--- src/rtl/i2c_tgt2202_pkg.sv ---
// i2c_pkg2202: shared state names, default target address and synchronizer depth.
package i2c_pkg2202;
  typedef enum logic [2:0] {
    ST_IDLE, ST_ADDR, ST_AACK, ST_WDATA, ST_WACK, ST_RDATA, ST_RACK, ST_WAIT
  } state_e;
  localparam logic [6:0] TGT_ADDR = 7'h42;
  localparam int SYNC_DEPTH = 2;
endpackage

--- src/rtl/i2c_tgt2202_if.sv ---
// i2c_tgt2202_if: bus lines plus byte-stream handshake between target and its environment.
interface i2c_tgt2202_if;
  logic       i_scl;
  logic       i_sda;
  logic       o_sda_oe;
  logic       o_busy;
  logic       o_rx_valid;
  logic [7:0] o_rx_data;
  logic       o_tx_req;
  logic [7:0] i_tx_data;
  modport slave (input i_scl, i_sda, i_tx_data, output o_sda_oe, o_busy, o_rx_valid, o_rx_data, o_tx_req);
  modport master (output i_scl, i_sda, i_tx_data, input o_sda_oe, o_busy, o_rx_valid, o_rx_data, o_tx_req);
endinterface

--- src/rtl/i2c_tgt2202_sync.sv ---
// i2c_sync_edge2202: synchronizes one bus line and flags its rising/falling edges.
module i2c_sync_edge2202
  import i2c_pkg2202::*;
(
  input  logic i_clk,
  input  logic i_rst,
  input  logic line_i,
  output logic lvl_o,
  output logic rise_o,
  output logic fall_o
);
  logic [SYNC_DEPTH-1:0] sync_q;
  logic                  hist_q;
  // idle bus level is high, so reset there to avoid phantom edges
  always_ff @(posedge i_clk) begin
    if (i_rst) begin
      sync_q <= '1;
      hist_q <= 1'b1;
    end else begin
      sync_q <= {sync_q[SYNC_DEPTH-2:0], line_i};
      hist_q <= sync_q[SYNC_DEPTH-1];
    end
  end
  assign lvl_o  = sync_q[SYNC_DEPTH-1];
  assign rise_o = lvl_o & ~hist_q;
  assign fall_o = ~lvl_o & hist_q;
endmodule

--- src/rtl/i2c_tgt2202.sv ---
// i2c_tgt2202: oversampling I2C target with address match, ACK and byte-stream data.
module i2c_tgt2202
  import i2c_pkg2202::*;
#(
  parameter logic [6:0] ADDR = TGT_ADDR
) (
  input logic           i_clk,
  input logic           i_rst,
  i2c_tgt2202_if.slave  bus
);
  logic scl, scl_r, scl_f, sda, sda_r, sda_f;
  i2c_sync_edge2202 u_scl (.i_clk, .i_rst, .line_i(bus.i_scl), .lvl_o(scl), .rise_o(scl_r), .fall_o(scl_f));
  i2c_sync_edge2202 u_sda (.i_clk, .i_rst, .line_i(bus.i_sda), .lvl_o(sda), .rise_o(sda_r), .fall_o(sda_f));
  state_e     state_q, state_d;
  logic [2:0] cnt_q, cnt_d;
  logic [7:0] sh_q, sh_d, rx_data_q, rx_data_d, sh_in;
  logic       rw_q, rw_d, ph_q, ph_d, oe_q, oe_d, busy_q, busy_d, rxv_q, rxv_d, txr_q, txr_d;
  logic       start_w, stop_w, last, hit;
  // an SCL edge in the same sample masks any START/STOP decode
  assign start_w = scl & sda_f & ~scl_r & ~scl_f;
  assign stop_w  = scl & sda_r & ~scl_r & ~scl_f;
  assign sh_in   = {sh_q[6:0], sda};
  assign last    = cnt_q == 3'd7;
  assign hit     = sh_in[7:1] == ADDR;
  always_comb begin
    state_d   = state_q;
    cnt_d     = cnt_q;
    sh_d      = sh_q;
    rx_data_d = rx_data_q;
    rw_d      = rw_q;
    ph_d      = ph_q;
    oe_d      = oe_q;
    busy_d    = busy_q;
    rxv_d     = 1'b0;
    txr_d     = 1'b0;
    if (txr_q) begin
      sh_d = bus.i_tx_data;
      oe_d = ~bus.i_tx_data[7];
    end
    if (start_w) begin
      state_d = ST_ADDR;
      cnt_d   = 3'd0;
      oe_d    = 1'b0;
      ph_d    = 1'b0;
    end else if (stop_w) begin
      state_d = ST_IDLE;
      cnt_d   = 3'd0;
      oe_d    = 1'b0;
      ph_d    = 1'b0;
      busy_d  = 1'b0;
    end else begin
      case (state_q)
        ST_ADDR: if (scl_r) begin
          sh_d  = sh_in;
          cnt_d = cnt_q + 3'd1;
          if (last) begin
            state_d = hit ? ST_AACK : ST_WAIT;
            busy_d  = hit;
            rw_d    = sda;
            ph_d    = 1'b0;
          end
        end
        // ph_q: 0 = waiting to drive ACK, 1 = ACK on bus until the next fall
        ST_AACK, ST_WACK: if (scl_f) begin
          ph_d = ~ph_q;
          oe_d = ~ph_q;
          if (ph_q) begin
            state_d = rw_q ? ST_RDATA : ST_WDATA;
            txr_d   = rw_q;
            cnt_d   = 3'd0;
          end
        end
        ST_WDATA: if (scl_r) begin
          sh_d  = sh_in;
          cnt_d = cnt_q + 3'd1;
          if (last) begin
            rx_data_d = sh_in;
            rxv_d     = 1'b1;
            state_d   = ST_WACK;
            ph_d      = 1'b0;
          end
        end
        ST_RDATA: if (scl_f) begin
          cnt_d   = cnt_q + 3'd1;
          sh_d    = {sh_q[6:0], 1'b0};
          oe_d    = last ? 1'b0 : ~sh_q[6];
          state_d = last ? ST_RACK : ST_RDATA;
          ph_d    = 1'b0;
        end
        ST_RACK: if (scl_r && !ph_q) begin
          ph_d    = ~sda;
          state_d = sda ? ST_WAIT : ST_RACK;
        end else if (scl_f && ph_q) begin
          state_d = ST_RDATA;
          txr_d   = 1'b1;
          cnt_d   = 3'd0;
          ph_d    = 1'b0;
        end
        default: ;
      endcase
    end
  end
  always_ff @(posedge i_clk) begin
    if (i_rst) begin
      state_q   <= ST_IDLE;
      cnt_q     <= 3'd0;
      sh_q      <= 8'h00;
      rx_data_q <= 8'h00;
      rw_q      <= 1'b0;
      ph_q      <= 1'b0;
      oe_q      <= 1'b0;
      busy_q    <= 1'b0;
      rxv_q     <= 1'b0;
      txr_q     <= 1'b0;
    end else begin
      state_q   <= state_d;
      cnt_q     <= cnt_d;
      sh_q      <= sh_d;
      rx_data_q <= rx_data_d;
      rw_q      <= rw_d;
      ph_q      <= ph_d;
      oe_q      <= oe_d;
      busy_q    <= busy_d;
      rxv_q     <= rxv_d;
      txr_q     <= txr_d;
    end
  end
  // first read bit goes out in the tx_req cycle, straight from the offered byte
  assign bus.o_sda_oe   = txr_q ? ~bus.i_tx_data[7] : oe_q;
  assign bus.o_busy     = busy_q;
  assign bus.o_rx_valid = rxv_q;
  assign bus.o_rx_data  = rx_data_q;
  assign bus.o_tx_req   = txr_q;
endmodule

--- src/flat_wrapper.sv ---
// flat-port wrapper written by rule: the top's interface ports become plain ports
module i2c_tgt2202_flat import i2c_pkg2202::*;
#(
  parameter logic [6:0] ADDR = TGT_ADDR
)
  (i_clk, i_rst, bus_i_scl, bus_i_sda, bus_i_tx_data, bus_o_sda_oe, bus_o_busy, bus_o_rx_valid, bus_o_rx_data, bus_o_tx_req);
  i2c_tgt2202_if bus_i ();
  input logic i_clk;
  input logic i_rst;
  input wire logic [$bits(bus_i.i_scl)-1:0] bus_i_scl;
  input wire logic [$bits(bus_i.i_sda)-1:0] bus_i_sda;
  input wire logic [$bits(bus_i.i_tx_data)-1:0] bus_i_tx_data;
  output wire logic [$bits(bus_i.o_sda_oe)-1:0] bus_o_sda_oe;
  output wire logic [$bits(bus_i.o_busy)-1:0] bus_o_busy;
  output wire logic [$bits(bus_i.o_rx_valid)-1:0] bus_o_rx_valid;
  output wire logic [$bits(bus_i.o_rx_data)-1:0] bus_o_rx_data;
  output wire logic [$bits(bus_i.o_tx_req)-1:0] bus_o_tx_req;
  assign bus_i.i_scl = bus_i_scl;
  assign bus_i.i_sda = bus_i_sda;
  assign bus_i.i_tx_data = bus_i_tx_data;
  assign bus_o_sda_oe = bus_i.o_sda_oe;
  assign bus_o_busy = bus_i.o_busy;
  assign bus_o_rx_valid = bus_i.o_rx_valid;
  assign bus_o_rx_data = bus_i.o_rx_data;
  assign bus_o_tx_req = bus_i.o_tx_req;
  i2c_tgt2202 #(.ADDR(ADDR)) u_core (.i_clk(i_clk), .i_rst(i_rst), .bus(bus_i));
endmodule
--- config.mk ---
export PLATFORM = ihp-sg13g2
export DESIGN_NAME = i2c_tgt2202_flat
export DESIGN_NICKNAME = d
export VERILOG_FILES = /design/src/rtl/i2c_tgt2202_pkg.sv /design/src/rtl/i2c_tgt2202_if.sv /design/src/rtl/i2c_tgt2202_sync.sv /design/src/rtl/i2c_tgt2202.sv /design/src/flat_wrapper.sv
export SDC_FILE = /design/constraint.sdc
export NUM_CORES = 1
export LEC_CHECK = 0
export BUFFER_PORTS_ARGS = -buffer_cell sg13g2_buf_2
export CORE_MARGIN = 18
export CORE_UTILIZATION = 23
export DETAILED_ROUTE_END_ITERATION = 12
export PLACE_DENSITY_LB_ADDON = 0.05
export SYNTH_ARGS = -nofsm -noshare
export SYNTH_HDL_FRONTEND = slang
export SYNTH_SLANG_ARGS = --single-unit
--- constraint.sdc ---
create_clock -name i_clk -period 2.4 [get_ports i_clk]
set_input_delay 0.48 -clock i_clk [delete_from_list [all_inputs] [get_ports i_clk]]
set_output_delay 0.48 -clock i_clk [all_outputs]
set_load 0.05 [all_outputs]
--- ihp-sg13g2_excerpts/config.mk ---
# Some lines of ihp-sg13g2/config.mk
# A value set with ?= is a default, which the design's own settings replace.
export DONT_USE_CELLS += \
sg13g2_lgcp_1 \
sg13g2_sighold \
sg13g2_slgcp_1 \
sg13g2_dfrbp_2
export MIN_ROUTING_LAYER    ?= Metal2
export MAX_ROUTING_LAYER    ?= Metal5
--- ihp-sg13g2_excerpts/tech.lef ---
# Some lines of ihp-sg13g2/lef/sg13g2_tech.lef
LAYER Metal1
  TYPE ROUTING ;
  DIRECTION HORIZONTAL ;
  PITCH 0.42 ;
  WIDTH 0.16 ;
END Metal1
LAYER Metal2
  TYPE ROUTING ;
  DIRECTION VERTICAL ;
  PITCH 0.48 ;
  WIDTH 0.20 ;
END Metal2
LAYER Metal3
  TYPE ROUTING ;
  DIRECTION HORIZONTAL ;
  PITCH 0.42 ;
  WIDTH 0.20 ;
END Metal3
LAYER Metal4
  TYPE ROUTING ;
  DIRECTION VERTICAL ;
  PITCH 0.48 ;
  WIDTH 0.20 ;
END Metal4
LAYER Metal5
  TYPE ROUTING ;
  DIRECTION HORIZONTAL ;
  PITCH 0.42 ;
  WIDTH 0.20 ;
END Metal5
# Some lines of ihp-sg13g2/lef/sg13g2_stdcell.lef
SITE CoreSite
  CLASS CORE ;
  SIZE 0.48 BY 3.78 ;
END CoreSite
--- ihp-sg13g2_excerpts/setRC.tcl ---
# Some lines of ihp-sg13g2/setRC.tcl
# Resistance in kohm and capacitance in pF, per um of wire. Final timing uses extracted values instead.
set_layer_rc -layer Metal2 -resistance 2.53519E-03 -capacitance 1.69121E-04
set_layer_rc -layer Metal3 -resistance 1.54329E-03 -capacitance 1.82832E-04
set_layer_rc -layer Metal4 -resistance 6.31424E-04 -capacitance 1.66454E-04
set_layer_rc -layer Metal5 -resistance 6.84051E-04 -capacitance 8.57431E-05
set_wire_rc -signal -resistance 2.07259E-03 -capacitance 1.73072E-04
set_wire_rc -clock -resistance 2.48603E-03 -capacitance 1.44812E-04
--- ihp-sg13g2_excerpts/cells.lib ---
/* An excerpt, not the whole library; the values are those that the flow read. Cells: for some kinds
   of gate, the type with the most instances after synthesis (run 1). Some cells of the worst setup
   path after layout (run 1) are included. Delay tables are given for some arcs of that path, cut to
   the rows and columns near its slews and loads. Everything else is left out. */
/* ihp-sg13g2/lib/sg13g2_stdcell_typ_1p20V_25C.lib */
library (sg13g2_stdcell_typ_1p20V_25C) {
  delay_model : table_lookup;
  capacitive_load_unit (1,pf);
  leakage_power_unit : "1pW";
  time_unit : "1ns";
  voltage_unit : "1V";
  nom_temperature : 25;
  nom_voltage : 1.2;
  operating_conditions (sg13g2_stdcell_typ_1p20V_25C) {
    process : 1;
    temperature : 25;
    voltage : 1.2;
  }
  lu_table_template (TIMING_DELAY_7x7ds1) {
    variable_1 : input_net_transition;
    variable_2 : total_output_net_capacitance;
  }
  cell (sg13g2_a21oi_1) {
    area : 9.072;
    cell_leakage_power : 114.477;
    pin (Y) {
      direction : "output";
      function : "!((A1*A2)+B1)";
    }
    pin (A1) {
      direction : "input";
      capacitance : 0.00301392;
      rise_capacitance : 0.00298592;
      fall_capacitance : 0.00304192;
    }
    pin (A2) {
      direction : "input";
      capacitance : 0.00304949;
      rise_capacitance : 0.00309582;
      fall_capacitance : 0.00300316;
    }
    pin (B1) {
      direction : "input";
      capacitance : 0.00287829;
      rise_capacitance : 0.0029488;
      fall_capacitance : 0.00280779;
    }
  }
  cell (sg13g2_a21oi_2) {
    area : 14.5152;
    pin (Y) {
      direction : "output";
      function : "!((A1*A2)+B1)";
      timing () {
        related_pin : "A2";
        timing_sense : negative_unate;
        timing_type : combinational;
        cell_fall (TIMING_DELAY_7x7ds1) {
          index_1 ("0.0966, 0.174");
          index_2 ("0.001, 0.0468, 0.078");
          values ( \
            "0.0687005, 0.175312, 0.239961", \
            "0.0866366, 0.20758, 0.274904" \
          );
        }
      }
    }
    pin (A1) {
      direction : "input";
      capacitance : 0.00581304;
      rise_capacitance : 0.00575811;
      fall_capacitance : 0.00586796;
    }
    pin (A2) {
      direction : "input";
      capacitance : 0.00608028;
      rise_capacitance : 0.00617136;
      fall_capacitance : 0.0059892;
    }
    pin (B1) {
      direction : "input";
      capacitance : 0.00564011;
      rise_capacitance : 0.00578165;
      fall_capacitance : 0.00549856;
    }
  }
  cell (sg13g2_buf_1) {
    area : 7.2576;
    pin (X) {
      direction : "output";
      function : "A";
      timing () {
        related_pin : "A";
        timing_sense : positive_unate;
        timing_type : combinational;
        cell_rise (TIMING_DELAY_7x7ds1) {
          index_1 ("0.0186, 0.0966, 0.174");
          index_2 ("0.001, 0.0234, 0.039");
          values ( \
            "0.0497009, 0.115315, 0.158891", \
            "0.0829743, 0.149228, 0.192875", \
            "0.103788, 0.170779, 0.214343" \
          );
        }
      }
    }
    pin (A) {
      direction : "input";
      capacitance : 0.00226339;
      rise_capacitance : 0.00229273;
      fall_capacitance : 0.00223405;
    }
  }
  cell (sg13g2_dfrbpq_1) {
    area : 48.9888;
    cell_leakage_power : 510.516;
    pin (Q) {
      direction : "output";
      function : "IQ";
      timing () {
        related_pin : "CLK";
        timing_sense : non_unate;
        timing_type : rising_edge;
        cell_rise (TIMING_DELAY_7x7ds1) {
          index_1 ("0.0186, 0.0966, 0.174");
          index_2 ("0.001, 0.0234, 0.039");
          values ( \
            "0.156312, 0.221556, 0.264872", \
            "0.193883, 0.259702, 0.303134", \
            "0.219552, 0.28525, 0.328671" \
          );
        }
      }
    }
    pin (CLK) {
      direction : "input";
      capacitance : 0.00276968;
      rise_capacitance : 0.00296935;
      fall_capacitance : 0.00253673;
    }
    pin (D) {
      direction : "input";
      capacitance : 0.00141962;
      rise_capacitance : 0.00140953;
      fall_capacitance : 0.00142972;
    }
    pin (RESET_B) {
      direction : "input";
      capacitance : 0.00508666;
      rise_capacitance : 0.00509659;
      fall_capacitance : 0.00507838;
    }
    ff (IQ,IQN) {
      clear : "RESET_B'";
      clocked_on : "CLK";
      next_state : "D";
    }
  }
  cell (sg13g2_nand2_1) {
    area : 7.2576;
    cell_leakage_power : 81.2456;
    pin (Y) {
      direction : "output";
      function : "!(A*B)";
    }
    pin (A) {
      direction : "input";
      capacitance : 0.00288593;
      rise_capacitance : 0.00292764;
      fall_capacitance : 0.00284422;
    }
    pin (B) {
      direction : "input";
      capacitance : 0.00297812;
      rise_capacitance : 0.00309603;
      fall_capacitance : 0.0028602;
    }
  }
  cell (sg13g2_nor2_1) {
    area : 7.2576;
    cell_leakage_power : 82.9235;
    pin (Y) {
      direction : "output";
      function : "!(A+B)";
      timing () {
        related_pin : "B";
        timing_sense : negative_unate;
        timing_type : combinational;
        cell_fall (TIMING_DELAY_7x7ds1) {
          index_1 ("0.0186, 0.0966");
          index_2 ("0.001, 0.0234");
          values ( \
            "0.0219387, 0.0737406", \
            "0.0431965, 0.119781" \
          );
        }
      }
    }
    pin (A) {
      direction : "input";
      capacitance : 0.00304068;
      rise_capacitance : 0.00301218;
      fall_capacitance : 0.00306918;
    }
    pin (B) {
      direction : "input";
      capacitance : 0.00291906;
      rise_capacitance : 0.00299277;
      fall_capacitance : 0.00284534;
    }
  }
  cell (sg13g2_o21ai_1) {
    area : 9.072;
    pin (Y) {
      direction : "output";
      function : "!((A1+A2)*B1)";
      timing () {
        related_pin : "A1";
        timing_sense : negative_unate;
        timing_type : combinational;
        cell_rise (TIMING_DELAY_7x7ds1) {
          index_1 ("0.0186, 0.0966");
          index_2 ("0.001, 0.0234, 0.039");
          values ( \
            "0.0668415, 0.223627, 0.330984", \
            "0.0953483, 0.256032, 0.363672" \
          );
        }
      }
      timing () {
        related_pin : "A2";
        timing_sense : negative_unate;
        timing_type : combinational;
        cell_rise (TIMING_DELAY_7x7ds1) {
          index_1 ("0.0186, 0.0966, 0.174, 0.3294");
          index_2 ("0.001, 0.0234, 0.039");
          values ( \
            "0.0584838, 0.216364, 0.323736", \
            "0.0878974, 0.251992, 0.359716", \
            "0.108542, 0.286795, 0.394957", \
            "0.138326, 0.351492, 0.466028" \
          );
        }
      }
    }
    pin (A1) {
      direction : "input";
      capacitance : 0.00337155;
      rise_capacitance : 0.00346418;
      fall_capacitance : 0.00327892;
    }
    pin (A2) {
      direction : "input";
      capacitance : 0.0033406;
      rise_capacitance : 0.00352754;
      fall_capacitance : 0.00315366;
    }
    pin (B1) {
      direction : "input";
      capacitance : 0.00320963;
      rise_capacitance : 0.00329962;
      fall_capacitance : 0.00311964;
    }
  }
  cell (sg13g2_or2_1) {
    area : 9.072;
    pin (X) {
      direction : "output";
      function : "(A+B)";
      timing () {
        related_pin : "A";
        timing_sense : positive_unate;
        timing_type : combinational;
        cell_fall (TIMING_DELAY_7x7ds1) {
          index_1 ("0.0966, 0.174");
          index_2 ("0.0234, 0.039, 0.0648");
          values ( \
            "0.187558, 0.223618, 0.281505", \
            "0.209748, 0.246085, 0.304107" \
          );
        }
      }
    }
    pin (A) {
      direction : "input";
      capacitance : 0.00246875;
      rise_capacitance : 0.0024593;
      fall_capacitance : 0.00247819;
    }
    pin (B) {
      direction : "input";
      capacitance : 0.00229712;
      rise_capacitance : 0.00234896;
      fall_capacitance : 0.00224527;
    }
  }
}
# Word level (Yosys, flattened, before mapping)
# Cells that the tools add are included.
[op_classes] addsub=1 eq_ne=28 n_bitwise=22 n_reduce_logical=20 mux=51
[op_table] op="two-way mux 3 bit" count=17
[op_table] op="two-way mux 8 bit" count=5
[op_table] op="!= test 4 x 1 -> 1 bit (second input constant)" count=7
[op_table] op="two-way mux 1 bit" count=22
[op_table] op="!= test 2 x 1 -> 1 bit (second input constant)" count=10
[op_table] op="AND reduction 9 bit" count=2
[op_table] op="case mux 8 bit (2 select lines)" count=1
[op_table] op="case mux 3 bit (5 select lines)" count=1
[op_table] op="== test 3 bit (second input constant)" count=4
[op_table] op="inverter 1 bit" count=12
[op_table] op="case mux 3 bit (4 select lines)" count=1
[op_table] op="bitwise AND 1 bit" count=10
[op_table] op="AND reduction 5 bit" count=2
[op_table] op="== test 7 bit (second input constant)" count=1
[op_table] op="AND reduction 7 bit" count=1
[op_table] op="nonzero test 7 bit" count=1
[op_table] op="== test 3 x 2 -> 1 bit (second input constant)" count=2
[op_table] op="AND reduction 6 bit" count=1
[op_table] op="nonzero test 2 bit" count=3
[op_table] op="!= test 5 x 1 -> 1 bit (second input constant)" count=1
[op_table] op="nonzero test 5 bit" count=1
[op_table] op="OR reduction 5 bit" count=1
[op_table] op="case mux 1 bit (2 select lines)" count=2
[op_table] op="case mux 1 bit (4 select lines)" count=1
[op_table] op="11 further kinds" count=13
[word_totals] output_inout_bits=12 regBits=34

# Logic depth before layout (Yosys ltp)
# Gate-level depths: netlist (run 1).
[logic_depth] ltp_word=8 mapped_depth=8 ltp_nobuf=6

# By module
# Synthesis (run 1) repeated with hierarchy kept, for this count alone.
[hier_totals] cells_unflattened=227 area_unflattened_um2=3407.4
[by_module_without_submodules] module="i2c_tgt2202" cells_per_inst=209 n_inst=1 area_each_um2=3008.2 seq_area_each_um2=1322.7
[by_module_without_submodules] module="i2c_sync_edge2202" cells_per_inst=9 n_inst=2 area_each_um2=199.6 seq_area_each_um2=147.0

# Least setup slack after synthesis (run 1)
# OpenSTA, ideal clock, no wires.
[synth_timing] path_kind="flip-flop to output port" startpoint="register u_core.txr_q (netlist: u_core.bus.o_tx_req)" endpoint="output port bus_o_sda_oe" path_stages_with_launch=4 n_path_buf=1 setup_slack_ns=0.959 arrival_time_ns=0.961 cell_sequence="dfrbpq_1 > buf_1 > nor2_1 > a21oi_1"
[synth_via] elab_chain_len=1
[synth_rtl] element="start: declaration" line_no="i2c_tgt2202.sv:17" rtl="logic rw_q, rw_d, ph_q, ph_d, oe_q, oe_d, busy_q, busy_d, rxv_q, rxv_d, txr_q, txr_d;"
[synth_rtl] element="start signal: assignment" line_no="i2c_tgt2202.sv:125" rtl="txr_q <= txr_d;"
[synth_rtl] element="two-way mux 1 bit" line_no="i2c_tgt2202.sv:129" rtl="assign bus.o_sda_oe = txr_q ? ~bus.i_tx_data[7] : oe_q;"
[synth_rtl] element="end: declaration" line_no="flat_wrapper.sv:13" rtl="output wire logic [$bits(bus_i.o_sda_oe)-1:0] bus_o_sda_oe;"
# No other way between the ends.

# Worst setup path in the final report (run 1)
[layout_timing] startpoint="register u_core.state_q[0]" endpoint="register u_core.cnt_q[0]"
[layout_via] elab_chain_len=4 word_cells_on_any_way=17 cone_classes="eq/ne (12); mux (1); reduce/logical (4)"
[layout_rtl] element="start: declaration" line_no="i2c_tgt2202.sv:14" rtl="state_e state_q, state_d;"
[layout_rtl] element="start signal: assignment" line_no="i2c_tgt2202.sv:116" rtl="state_q <= state_d;"
[layout_rtl] element="== test 3 x 2 -> 1 bit, or another cell as far along" line_no="i2c_tgt2202.sv:52" rtl="case (state_q)"
[layout_rtl] element="OR reduction 2 bit (on tied branches)"
[layout_rtl] element="!= test 2 x 1 -> 1 bit (no line) or nonzero test 4 bit (tied branches)"
[layout_rtl] element="AND reduction 7 bit (no line)"
[layout_rtl] element="end signal: assignment" line_no="i2c_tgt2202.sv:117" rtl="cnt_q <= cnt_d;"
[layout_rtl] element="end: declaration" line_no="i2c_tgt2202.sv:15" rtl="logic [2:0] cnt_q, cnt_d;"
# Several ways; a longest one is shown, not always the timed one.
# A chain may end at the register's enable or synchronous reset.

# The excerpt's cells in the synthesized netlist (run 1)
[synth_cell_usage] cell="dfrbpq_1" count=33 total_area_um2=1616.6
[synth_cell_usage] cell="nand2_1" count=30 total_area_um2=217.7
[synth_cell_usage] cell="a21oi_1" count=26 total_area_um2=235.9
[synth_cell_usage] cell="nor2_1" count=25 total_area_um2=181.4
[synth_cell_usage] cell="o21ai_1" count=12 total_area_um2=108.9
[synth_cell_usage] cell="or2_1" count=10 total_area_um2=90.7
[synth_cell_usage] cell="buf_1" count=7 total_area_um2=50.8
[synth_cell_usage] cell="a21oi_2" count=1 total_area_um2=14.5
[synth_cell_usage] cell="types not in the excerpt (23)" count=74 total_area_um2=839.9
[synth_cell_usage] cell="total" count=218 total_area_um2=3356.5

# Worst setup path after layout (run 1), arc by arc
# Loads are pin plus wire capacitance. Wire resistance can move a delay away from a plain table lookup.
[layout_launch] path_kind="flip-flop to flip-flop" launch_clock_arrival_ns=0.2260
[layout_arcs] cell="dfrbpq_1" pins="CLK->Q" edges="rise->rise" input_wire_delay_ns=0.0000 in_slew_ns=0.0442 output_load_pF=0.0222 arc_delay_ns=0.2305 out_arrival_ns=0.4565
[layout_arcs] cell="buf_1" pins="A->X" edges="rise->rise" input_wire_delay_ns=0.0002 in_slew_ns=0.0971 output_load_pF=0.0210 arc_delay_ns=0.1422 out_arrival_ns=0.5990
[layout_arcs] cell="buf_1" pins="A->X" edges="rise->rise" input_wire_delay_ns=0.0002 in_slew_ns=0.0934 output_load_pF=0.0198 arc_delay_ns=0.1372 out_arrival_ns=0.7363
[layout_arcs] cell="nor2_1" pins="B->Y" edges="rise->fall" input_wire_delay_ns=0.0001 in_slew_ns=0.0888 output_load_pF=0.0043 arc_delay_ns=0.0520 out_arrival_ns=0.7883
[layout_arcs] cell="o21ai_1" pins="A1->Y" edges="fall->rise" input_wire_delay_ns=0.0000 in_slew_ns=0.0354 output_load_pF=0.0065 arc_delay_ns=0.1117 out_arrival_ns=0.9000
[layout_arcs] cell="a21oi_2" pins="A2->Y" edges="rise->fall" input_wire_delay_ns=0.0000 in_slew_ns=0.1104 output_load_pF=0.0229 arc_delay_ns=0.1239 out_arrival_ns=1.0240
[layout_arcs] cell="or2_1" pins="A->X" edges="fall->fall" input_wire_delay_ns=0.0004 in_slew_ns=0.1074 output_load_pF=0.0410 arc_delay_ns=0.2305 out_arrival_ns=1.2548
[layout_arcs] cell="o21ai_1" pins="A2->Y" edges="fall->rise" input_wire_delay_ns=0.0003 in_slew_ns=0.1370 output_load_pF=0.0032 arc_delay_ns=0.1154 out_arrival_ns=1.3705
[layout_arcs] cell="nor2b_1" pins="B_N->Y" edges="rise->rise" input_wire_delay_ns=0.0000 in_slew_ns=0.0849 output_load_pF=0.0024 arc_delay_ns=0.1085 out_arrival_ns=1.4791
[layout_capture] arrival_time_ns=1.4791 t_required_ns=2.4983 setup_slack_ns=1.0193

==> results of run 1 <==
[power breakdown]
part / switching (mW) / internal [mW] / total (mW)
combinational: 0.0239 / 0.0136 / 0.0375
clock: 0.146 / 0.146 / 0.293
sequential: 0.00348 / 0.738 / 0.741
[placed cells by master (no fill, tap or decap), types with 3 or more instances in the layout]
cell	count
sg13g2_dfrbpq_1	33
sg13g2_tiehi	33
sg13g2_nand2_1	30
sg13g2_a21oi_1	26
sg13g2_nor2_1	25
sg13g2_buf_2	23
sg13g2_inv_1	13
sg13g2_o21ai_1	12
sg13g2_nor3_1	12
sg13g2_buf_1	11
sg13g2_or2_1	10
sg13g2_buf_4	9
sg13g2_mux2_1	8
sg13g2_nand2b_1	6
sg13g2_nor2b_1	5
sg13g2_a22oi_1	5
sg13g2_a21o_1	4
sg13g2_nand3_1	3
sg13g2_nand3b_1	3
sg13g2_nor3_2	3
[per-stage QoR]
stage               hold WS, ns  worst slack (ns)  area, um2
finish                   0.2818             1.019       3943
global route             0.2961            0.8772       3943
CTS                      0.2855             1.019       3943
detailed placement       0.2701             1.049       3774
global placement         0.2688             1.029       3774
floorplan                0.2665            0.9587       3589
[flip-flops by register name, indices dropped and copies added, names as in the netlist, 2 cells and up]
register and flops:
u_core.sh_q 7, u_core.cnt_q 3, u_core.bus.o_rx_data 8, u_core.u_sda.sync_q 2
u_core.u_scl.sync_q 2, u_core.state_q 3
[final cells by class]
type                       count  area share [%]
multi-input combinational    166           40.31
tie                           33           6.075
clock buffer                   9           3.313
clock inverter                 7          0.9664
timing repair buffer          34           7.317
inverter                       7           1.012
sequential                    33           41.00
[worst max path at each step]
stage,end,slack (ns),cells past startpoint
2_1_floorplan,bus_o_sda_oe,0.96,3
3_3_place_gp,u_core.bus.o_rx_data[4]$_SDFFE_PP0P_,1.03,6
3_5_place_dp,u_core.bus.o_rx_data[4]$_SDFFE_PP0P_,1.05,6
4_1_cts,u_core.cnt_q[0]$_SDFFE_PP0P_,1.02,8
5_1_grt,u_core.sh_q[2]$_SDFF_PP0_,0.88,7
6_report,u_core.cnt_q[0]$_SDFFE_PP0P_,1.02,8
[worst register-to-register path, stage by stage (launching register included)]
cell             delay [ns]
sg13g2_dfrbpq_1        0.23
sg13g2_buf_1           0.14
sg13g2_buf_1           0.14
sg13g2_nor2_1          0.05
sg13g2_o21ai_1         0.11
sg13g2_a21oi_2         0.12
sg13g2_or2_1           0.23
sg13g2_o21ai_1         0.12
sg13g2_nor2b_1         0.11
[routing by layer]
layer	GRT usage [%]	wire [um]
Metal5	0	0
Metal4	0	67
Metal3	6.846	3149
Metal2	9.496	3620
[cells in the mapped netlist, types with 2 or more instances]
cell,count
sg13g2_a21o_1,4
sg13g2_buf_1,7
sg13g2_and3_1,2
sg13g2_nor2b_2,2
sg13g2_nor2_1,25
sg13g2_dfrbpq_1,33
sg13g2_nand3b_1,3
sg13g2_or2_1,10
sg13g2_o21ai_1,12
sg13g2_nand2b_1,6
sg13g2_mux2_1,8
sg13g2_nor2_2,2
sg13g2_nand3_1,3
sg13g2_buf_4,3
sg13g2_a21oi_1,26
sg13g2_and2_1,2
sg13g2_nor2b_1,5
sg13g2_nor3_1,12
sg13g2_nand2_1,30
sg13g2_a22oi_1,5
sg13g2_nor3_2,3
sg13g2_inv_1,6
[cell families (layout without fill, tap and decap cells)]
kind of cell | count (synthesis) | in the layout | share of synthesized area, %
flip-flops | 33 | 33 | 48.16
XOR/XNOR | 1 | 1 | 0.4325
AND/OR/NAND/NOR | 108 | 108 | 28.33
multiplexers | 8 | 8 | 4.325
AO/OA/AOI/OAI | 49 | 49 | 14.27
other | 1 | 33 | 0.2162
buffers and inverters | 18 | 57 | 4.271
==> impl_table.tex, run 1 <==
\begin{tabular}{lr}
\hline
Metric & Value \\
\hline
\multicolumn{2}{l}{\textbf{STA}} \\
\quad Final worst path period need & around 1.4 ns \\
\quad Maximum operating frequency & 0.7243 GHz \\
\quad Final worst path period share & between 50\% and 60\% \\
\quad Count of endpoints failing hold in the final timing report & 0 \\
\quad Max-fanout violation count & 0 \\
\quad Setup repair after global routing missed its margin & no \\
\quad Headroom to the max-slew limit & slightly below 90\% \\
\quad Number of endpoints failing setup at the final stage & 0 \\
\quad Max-slew violation total from the final report & 0 \\
\quad Clock Skew & approximately 0.0052 ns \\
\quad Total Neg Setup Slack & 0 ns \\
\quad Worst slew pin tran & roughly 0.30 ns \\
\multicolumn{2}{l}{\textbf{Drt}} \\
\quad Iteration-0 DRC count of the detailed router & 47 \\
\quad Count of antenna-violating nets left after detailed routing & 0 \\
\quad First-pass iteration count of the detailed router & 4 \\
\quad Final routed wire length divided by cell count & between 20 and 25 um \\
\quad Vias per inst & between 5 and 6 \\
\quad Total via count after detailed routing & 1581 \\
\quad Drt drc & 0 \\
\quad Total Routed Length & about 7 mm \\
\multicolumn{2}{l}{\textbf{Worst hold path}} \\
\quad Startpoint of the tightest hold check path & u\_core.u\_sda.sync\_q[0]\$\_SDFF\_PP1\_ \\
\quad End of the worst hold path & u\_core.u\_sda.sync\_q[1]\$\_SDFF\_PP1\_ \\
\quad Hold Crit Depth & 1 \\
\quad Worst min-delay path category & reg2reg \\
\multicolumn{2}{l}{\textbf{Final layout}} \\
\quad Total area of multi-input combinational cells & 0.001589 mm2 \\
\quad Fraction of layout instances using a drive strength above 1 & 14.88\% \\
\quad Antenna diode instance count & 0 \\
\quad Post-layout util & $\sim$28\% \\
\quad Synthesis-to-layout area growth & 17.46\% \\
\quad Post-route non-filler standard cell count & 289 \\
\quad \# nets final & 296 \\
\quad FF+latch area & 0.001617 mm2 \\
\quad Fillers & between 900 and 1000 \\
\multicolumn{2}{l}{\textbf{Synthesis}} \\
\quad Top-area cell type share of the netlist area & 48.16\% \\
\quad FF+latch count, synth & 33 \\
\quad Cell count after synthesis & roughly 220 \\
\quad Largest area contributor in the netlist & sg13g2\_dfrbpq\_1 \\
\quad Distinct cells, synth & 31 \\
\quad Sequential area share after synthesis & 48.16\% \\
\quad Mean instance size in the synthesized netlist & about 15 um2 \\
\quad Area of the mapped netlist & 0.003357 mm2 \\
\quad Cells taking the most area after synthesis & sg13g2\_dfrbpq\_1 (48\%), sg13g2\_a21oi\_1 (7.0\%), sg13g2\_nand2\_1 (6.5\%) \\
\quad Top\_reg\_cell synth & sg13g2\_dfrbpq\_1 \\
\quad Count of synthesis-stage warnings from yosys & 1 \\
\multicolumn{2}{l}{\textbf{Place}} \\
\quad Sum of net half-perimeters after detailed placement & 5.266 mm \\
\quad Final estimated routing congestion in global placement & $\sim$0.45 \\
\quad Dpl cells & 273 \\
\quad Number of buffer cells added on primary ports & 23 \\
\multicolumn{2}{l}{\textbf{Setup path}} \\
\quad Combined buffer and inverter count along the critical path & 2 \\
\quad Arrival time worst endpoint & 1.48 ns \\
\quad CP startpoint & u\_core.state\_q[0]\$\_SDFFE\_PP0P\_ \\
\quad Top cell family by delay on the critical path & simple AND/OR/NAND/NOR gates \\
\quad R2R depth & 8 \\
\quad Worst Setup Start Kind & flip-flop \\
\quad Highest fanout seen on the critical path & 8 \\
\quad Flop2flop setup slack & 1.02 ns \\
\quad Max incr delay on CP & about 0.23 ns \\
\quad Cells along the critical path & buf\_1, buf\_1, nor2\_1, o21ai\_1, a21oi\_2, or2\_1, o21ai\_1, nor2b\_1 \\
\quad Highest-delay cell along the critical path & sg13g2\_dfrbpq\_1 \\
\quad RR Endpoint & u\_core.cnt\_q[0]\$\_SDFFE\_PP0P\_ \\
\quad Required time worst endpoint & 2.50 ns \\
\quad Crit Path Class & reg2reg \\
\quad Sort of element at the end of the critical path & flip-flop \\
\quad Worst reg2reg path startpoint & u\_core.state\_q[0]\$\_SDFFE\_PP0P\_ \\
\multicolumn{2}{l}{\textbf{Floorplan}} \\
\quad I/O pins & 24 \\
\quad Tap cells & 0 \\
\quad Die extent in y & around 160 um \\
\quad Area of the die & 0.02459 mm2 \\
\quad Placeable Area & between 0.01 and 0.015 mm2 \\
\quad Initial core utilization & between 20\% and 30\% \\
\quad Standard-cell rows & 31 \\
\quad Die Span X & approximately 160 um \\
\multicolumn{2}{l}{\textbf{GRT}} \\
\quad Antenna violations before repair & 0 \\
\quad Maximum number of pins on one net before global-route repair & 9 \\
\quad Via count of the first global-routing pass & between 1500 and 2000 \\
\quad Total congestion overflow after global routing & 0 \\
\quad GRT Util Overall & between 4 and 5\% \\
\quad Global-route wire length before repair & 10.63 mm \\
\multicolumn{2}{l}{\textbf{Pwr}} \\
\quad Lkg Pwr & around 640 nW \\
\quad Power per cell area & roughly 270 mW/mm2 \\
\quad Worst supply voltage drop on vdd & roughly 1900 uV \\
\quad Tot Pwr & $\sim$1.1 mW \\
\multicolumn{2}{l}{\textbf{Run}} \\
\quad Number of maximum-capacitance violations & 0 \\
\multicolumn{2}{l}{\textbf{Clock tree}} \\
\quad Total of hold buffers inserted after clock tree synthesis & 0 \\
\quad Number of sinks on the clock net & 33 \\
\quad Clock latency of the later-clocked register in the worst-skew pair & between 0.2 and 0.25 ns \\
\quad H-Tree Level Count & 3 \\
\quad Post-cts gate resize count & 0 \\
\quad TritonCTS buffer count & 9 \\
\quad Largest buffer count on any clock path & 2 \\
\quad Clock transition time at the flip-flop clock pins of the worst setup and hold paths & roughly 0.040 ns \\
\quad CTS tree & done \\
\quad Root Driver & sg13g2\_buf\_4 \\
\quad Number of setup buffers added after CTS & 0 \\
\multicolumn{2}{l}{\textbf{Status}} \\
\quad Run status & finished clean \\
\hline
\end{tabular}
No activity file was read; power rests on OpenSTA's default activity.
==> run 2, diff against run 1 <==
--- a/config.mk
+++ b/config.mk
@@ -5,6 +5,7 @@
 export SDC_FILE = /design/constraint.sdc
 export NUM_CORES = 1
 export LEC_CHECK = 0
+export ABC_AREA = 1
 export BUFFER_PORTS_ARGS = -buffer_cell sg13g2_buf_2
 export CORE_MARGIN = 18
 export CORE_UTILIZATION = 23
==> constraint.sdc (replaced) <==
create_clock -name i_clk -period 1.25 [get_ports i_clk]
set_input_delay 0.25 -clock i_clk [delete_from_list [all_inputs] [get_ports i_clk]]
set_output_delay 0.25 -clock i_clk [all_outputs]
set_load 0.05 [all_outputs]
==> impl_table.tex, run 2 <==
\begin{tabular}{lr}
\hline
Metric & Value \\
\hline
\multicolumn{2}{l}{\textbf{Worst hold path}} \\
\quad Worst min-delay path category & in2reg \\
\quad Startpoint of the tightest hold check path & i\_rst \\
\quad End of the worst hold path & u\_core.state\_q[0]\$\_SDFFE\_PP0P\_ \\
\quad Hold Crit Depth & 2 \\
\multicolumn{2}{l}{\textbf{Drt}} \\
\quad Iteration-0 DRC count of the detailed router & 84 \\
\quad Total via count after detailed routing & roughly 1500 \\
\quad Drt drc & 0 \\
\quad Vias per inst & about 5.0 \\
\quad First-pass iteration count of the detailed router & 4 \\
\quad Count of antenna-violating nets left after detailed routing & 0 \\
\quad Final routed wire length divided by cell count & approximately 21 um \\
\quad Total Routed Length & 6.465 mm \\
\multicolumn{2}{l}{\textbf{STA}} \\
\quad Max-slew violation total from the final report & 0 \\
\quad Maximum operating frequency & 0.8799 GHz \\
\quad Worst slew pin tran & slightly above 0.2 ns \\
\quad Count of endpoints failing hold in the final timing report & 0 \\
\quad Headroom to the max-slew limit & 91.87\% \\
\quad Max-fanout violation count & 0 \\
\quad Total Neg Setup Slack & 0 ns \\
\quad Final worst path period need & roughly 1.1 ns \\
\quad Clock Skew & 0.009385 ns \\
\quad Setup repair after global routing missed its margin & no \\
\quad Number of endpoints failing setup at the final stage & 0 \\
\quad Final worst path period share & a little over 90\% \\
\multicolumn{2}{l}{\textbf{Final layout}} \\
\quad Commonest cells after routing, fill and taps aside & sg13g2\_inv\_1 (35), sg13g2\_dfrbpq\_1 (33), sg13g2\_tiehi (33), sg13g2\_nand2\_1 (31) \\
\quad Total area of multi-input combinational cells & approximately 0.0013 mm2 \\
\quad Synthesis-to-layout area growth & 20.87\% \\
\quad Post-layout util & approximately 28\% \\
\quad Leading cell type in the layout, fill and taps excluded & sg13g2\_inv\_1 \\
\quad \# nets final & 315 \\
\quad Fraction of layout instances using a drive strength above 1 & slightly below 20\% \\
\quad Antenna diode instance count & 0 \\
\quad Max reg flops & 8 \\
\quad Fillers & 1000 \\
\quad FF+latch area & 0.001617 mm2 \\
\multicolumn{2}{l}{\textbf{Synthesis}} \\
\quad Top-area cell type share of the netlist area & roughly half \\
\quad Xor-xnor portion of the synthesized cell area & 0\% \\
\quad Mean instance size in the synthesized netlist & approximately 14 um2 \\
\quad Most numerous cell types in the synthesized netlist & sg13g2\_dfrbpq\_1 (33), sg13g2\_nand2\_1 (31), sg13g2\_inv\_1 (28) \\
\quad Sequential area share after synthesis & around 50\% \\
\quad FF+latch count, synth & 33 \\
\quad Share of the synthesized area in compound gates (AO/OA/AOI/OAI) & roughly 16\% \\
\quad Cells taking the most area after synthesis & sg13g2\_dfrbpq\_1 (50\%), sg13g2\_a21oi\_1 (7.6\%), sg13g2\_o21ai\_1 (7.6\%) \\
\quad Distinct cells, synth & 26 \\
\quad Cell count after synthesis & 224 \\
\quad Post-synthesis simple-gate area fraction & 24.85\% \\
\quad Top\_reg\_cell synth & sg13g2\_dfrbpq\_1 \\
\quad Area of the mapped netlist & approximately 0.0032 mm2 \\
\quad Count of synthesis-stage warnings from yosys & 1 \\
\quad Largest area contributor in the netlist & sg13g2\_dfrbpq\_1 \\
\quad Leading cell type by number of instances after synthesis & sg13g2\_dfrbpq\_1 \\
\quad Main combinational cell family by area after synthesis & simple AND/OR/NAND/NOR gates \\
\quad Mux contribution to synthesized area & 0\% \\
\multicolumn{2}{l}{\textbf{Pwr}} \\
\quad Lkg Pwr & just over 600 nW \\
\quad Tot Pwr & 2.326 mW \\
\quad Power per cell area & 593.4 mW/mm2 \\
\quad Worst supply voltage drop on vdd & about 5400 uV \\
\multicolumn{2}{l}{\textbf{Setup path}} \\
\quad Highest fanout seen on the critical path & 8 \\
\quad Flop2flop setup slack & 0.13 ns \\
\quad R2R depth & 9 \\
\quad Crit Path Class & reg2out \\
\quad Worst reg2reg path startpoint & u\_core.state\_q[2]\$\_SDFFE\_PP0P\_ \\
\quad Arrival time worst endpoint & between 0.8 and 0.9 ns \\
\quad Required time worst endpoint & 1.00 ns \\
\quad RR Endpoint & u\_core.state\_q[2]\$\_SDFFE\_PP0P\_ \\
\quad Sort of element at the end of the critical path & output pin \\
\quad Worst Setup Start Kind & flip-flop \\
\multicolumn{2}{l}{\textbf{Floorplan}} \\
\quad Initial core utilization & a little under a quarter \\
\quad Area of the die & between 0.02 and 0.025 mm2 \\
\quad Placeable Area & 0.01384 mm2 \\
\quad Die Span X & between 150 and 200 um \\
\quad I/O pins & 24 \\
\quad Die extent in y & $\sim$150 um \\
\quad Tap cells & 0 \\
\quad Standard-cell rows & 31 \\
\multicolumn{2}{l}{\textbf{GRT}} \\
\quad GRT Util Overall & 3.971\% \\
\quad Global-route wire length before repair & $\sim$10 mm \\
\quad Antenna violations before repair & 0 \\
\quad Maximum number of pins on one net before global-route repair & 9 \\
\quad Via count of the first global-routing pass & between 1500 and 2000 \\
\quad Total congestion overflow after global routing & 0 \\
\multicolumn{2}{l}{\textbf{Clock tree}} \\
\quad Root Driver & sg13g2\_buf\_4 \\
\quad CTS tree & done \\
\quad Clock transition time at the flip-flop clock pins of the worst setup and hold paths & around 0.050 ns \\
\quad Clock latency of the later-clocked register in the worst-skew pair & 0.23 ns \\
\quad Post-cts gate resize count & 0 \\
\quad TritonCTS buffer count & 9 \\
\quad Total of hold buffers inserted after clock tree synthesis & 0 \\
\quad Number of setup buffers added after CTS & 0 \\
\quad Number of sinks on the clock net & 33 \\
\quad Largest buffer count on any clock path & 2 \\
\quad H-Tree Level Count & 3 \\
\multicolumn{2}{l}{\textbf{Place}} \\
\quad Number of buffer cells added on primary ports & 23 \\
\quad Final estimated routing congestion in global placement & approximately 0.44 \\
\quad Sum of net half-perimeters after detailed placement & between 5 and 6 mm \\
\multicolumn{2}{l}{\textbf{Run}} \\
\quad Number of maximum-capacitance violations & 0 \\
\multicolumn{2}{l}{\textbf{Status}} \\
\quad Run status & finished clean \\
\hline
\end{tabular}
## run 2: cell types whose count changed in the layout (fill, tap and decap cells not counted), sizes merged, moves of 3 or more
cell	before	now
a21o	4	1
nand3	3	7
nand3b	3	0
o21ai	12	27
or2	10	0
mux2	8	0
nor2	27	22
buf	43	51
inv	14	42
nor3	15	8
nand2	30	39
a22oi	5	0
## run 2: logic make-up (layout without fill, tap and decap cells)
logic type,after synthesis,after routing
compound gates,57,57
buf+inv,41,93
flops,33,33
simple gates,92,92
other cells,1,33
## run 2: area by class of cell
class	instances	area share, %
Clock buffer	9	3.333
Multi-Input combinational cell	149	34.12
Inverter	35	5.278
Tie cell	33	6.111
Clock inverter	7	0.9722
Timing Repair Buffer	42	8.935
Sequential cell	33	41.25
## run 2: how the worst max path moves through the flow
stage	start	endpoint	depth (start not counted)
detailed placement	u_core.state_q[0]$_SDFFE_PP0P_	u_core.bus.o_rx_data[3]$_SDFFE_PP0P_	8
global placement	u_core.state_q[2]$_SDFFE_PP0P_	u_core.state_q[2]$_SDFFE_PP0P_	9
finish	u_core.bus.o_tx_req$_SDFF_PP0_	bus_o_tx_req	2
global route	u_core.bus.o_tx_req$_SDFF_PP0_	bus_o_tx_req	2
floorplan	u_core.bus.o_tx_req$_SDFF_PP0_	u_core.oe_q$_SDFF_PP0_	4
CTS	u_core.state_q[0]$_SDFFE_PP0P_	u_core.bus.o_rx_data[3]$_SDFFE_PP0P_	8
## run 2: metal layers
metal	up-vias	global-route usage [%]	part of all wire (%)	routed length [um]
Metal4	0	0	1.1	74
Metal1	879	-	-	-
Metal2	649	9.614	54	3495
Metal3	12	6.609	45	2895
Metal5	-	0	0	0
## run 2: through the flow
| step | cell area, um2 | std cells | setup WS, ns | hold slack (ns) |
|---|---|---|---|---|
| 2_1_floorplan | 3475 | 256 | 0.04657 | 0.2526 |
| 3_3_place_gp | 3747 | 292 | 0.1156 | 0.2540 |
| 3_5_place_dp | 3747 | 292 | 0.09001 | 0.2547 |
| 4_1_cts | 3915 | 308 | 0.07395 | 0.1603 |
| 5_1_grt | 3919 | 308 | 0.01303 | 0.1433 |
| 6_report | 3919 | 308 | 0.1135 | 0.1661 |
## run 2: power by group
| group | switching, mW | total [mW] | internal [mW] |
|---|---|---|---|
| clock | 0.294 | 0.576 | 0.281 |
| combinational | 0.172 | 0.275 | 0.103 |
| sequential | 0.0234 | 1.47 | 1.45 |
| total | 0.489 | 2.33 | 1.84 |
## run 2: worst max-delay path: stages (launching register included)
cell and delay [ns]:
sg13g2_dfrbpq_1 0.26, sg13g2_buf_1 0.20, sg13g2_buf_2 0.19
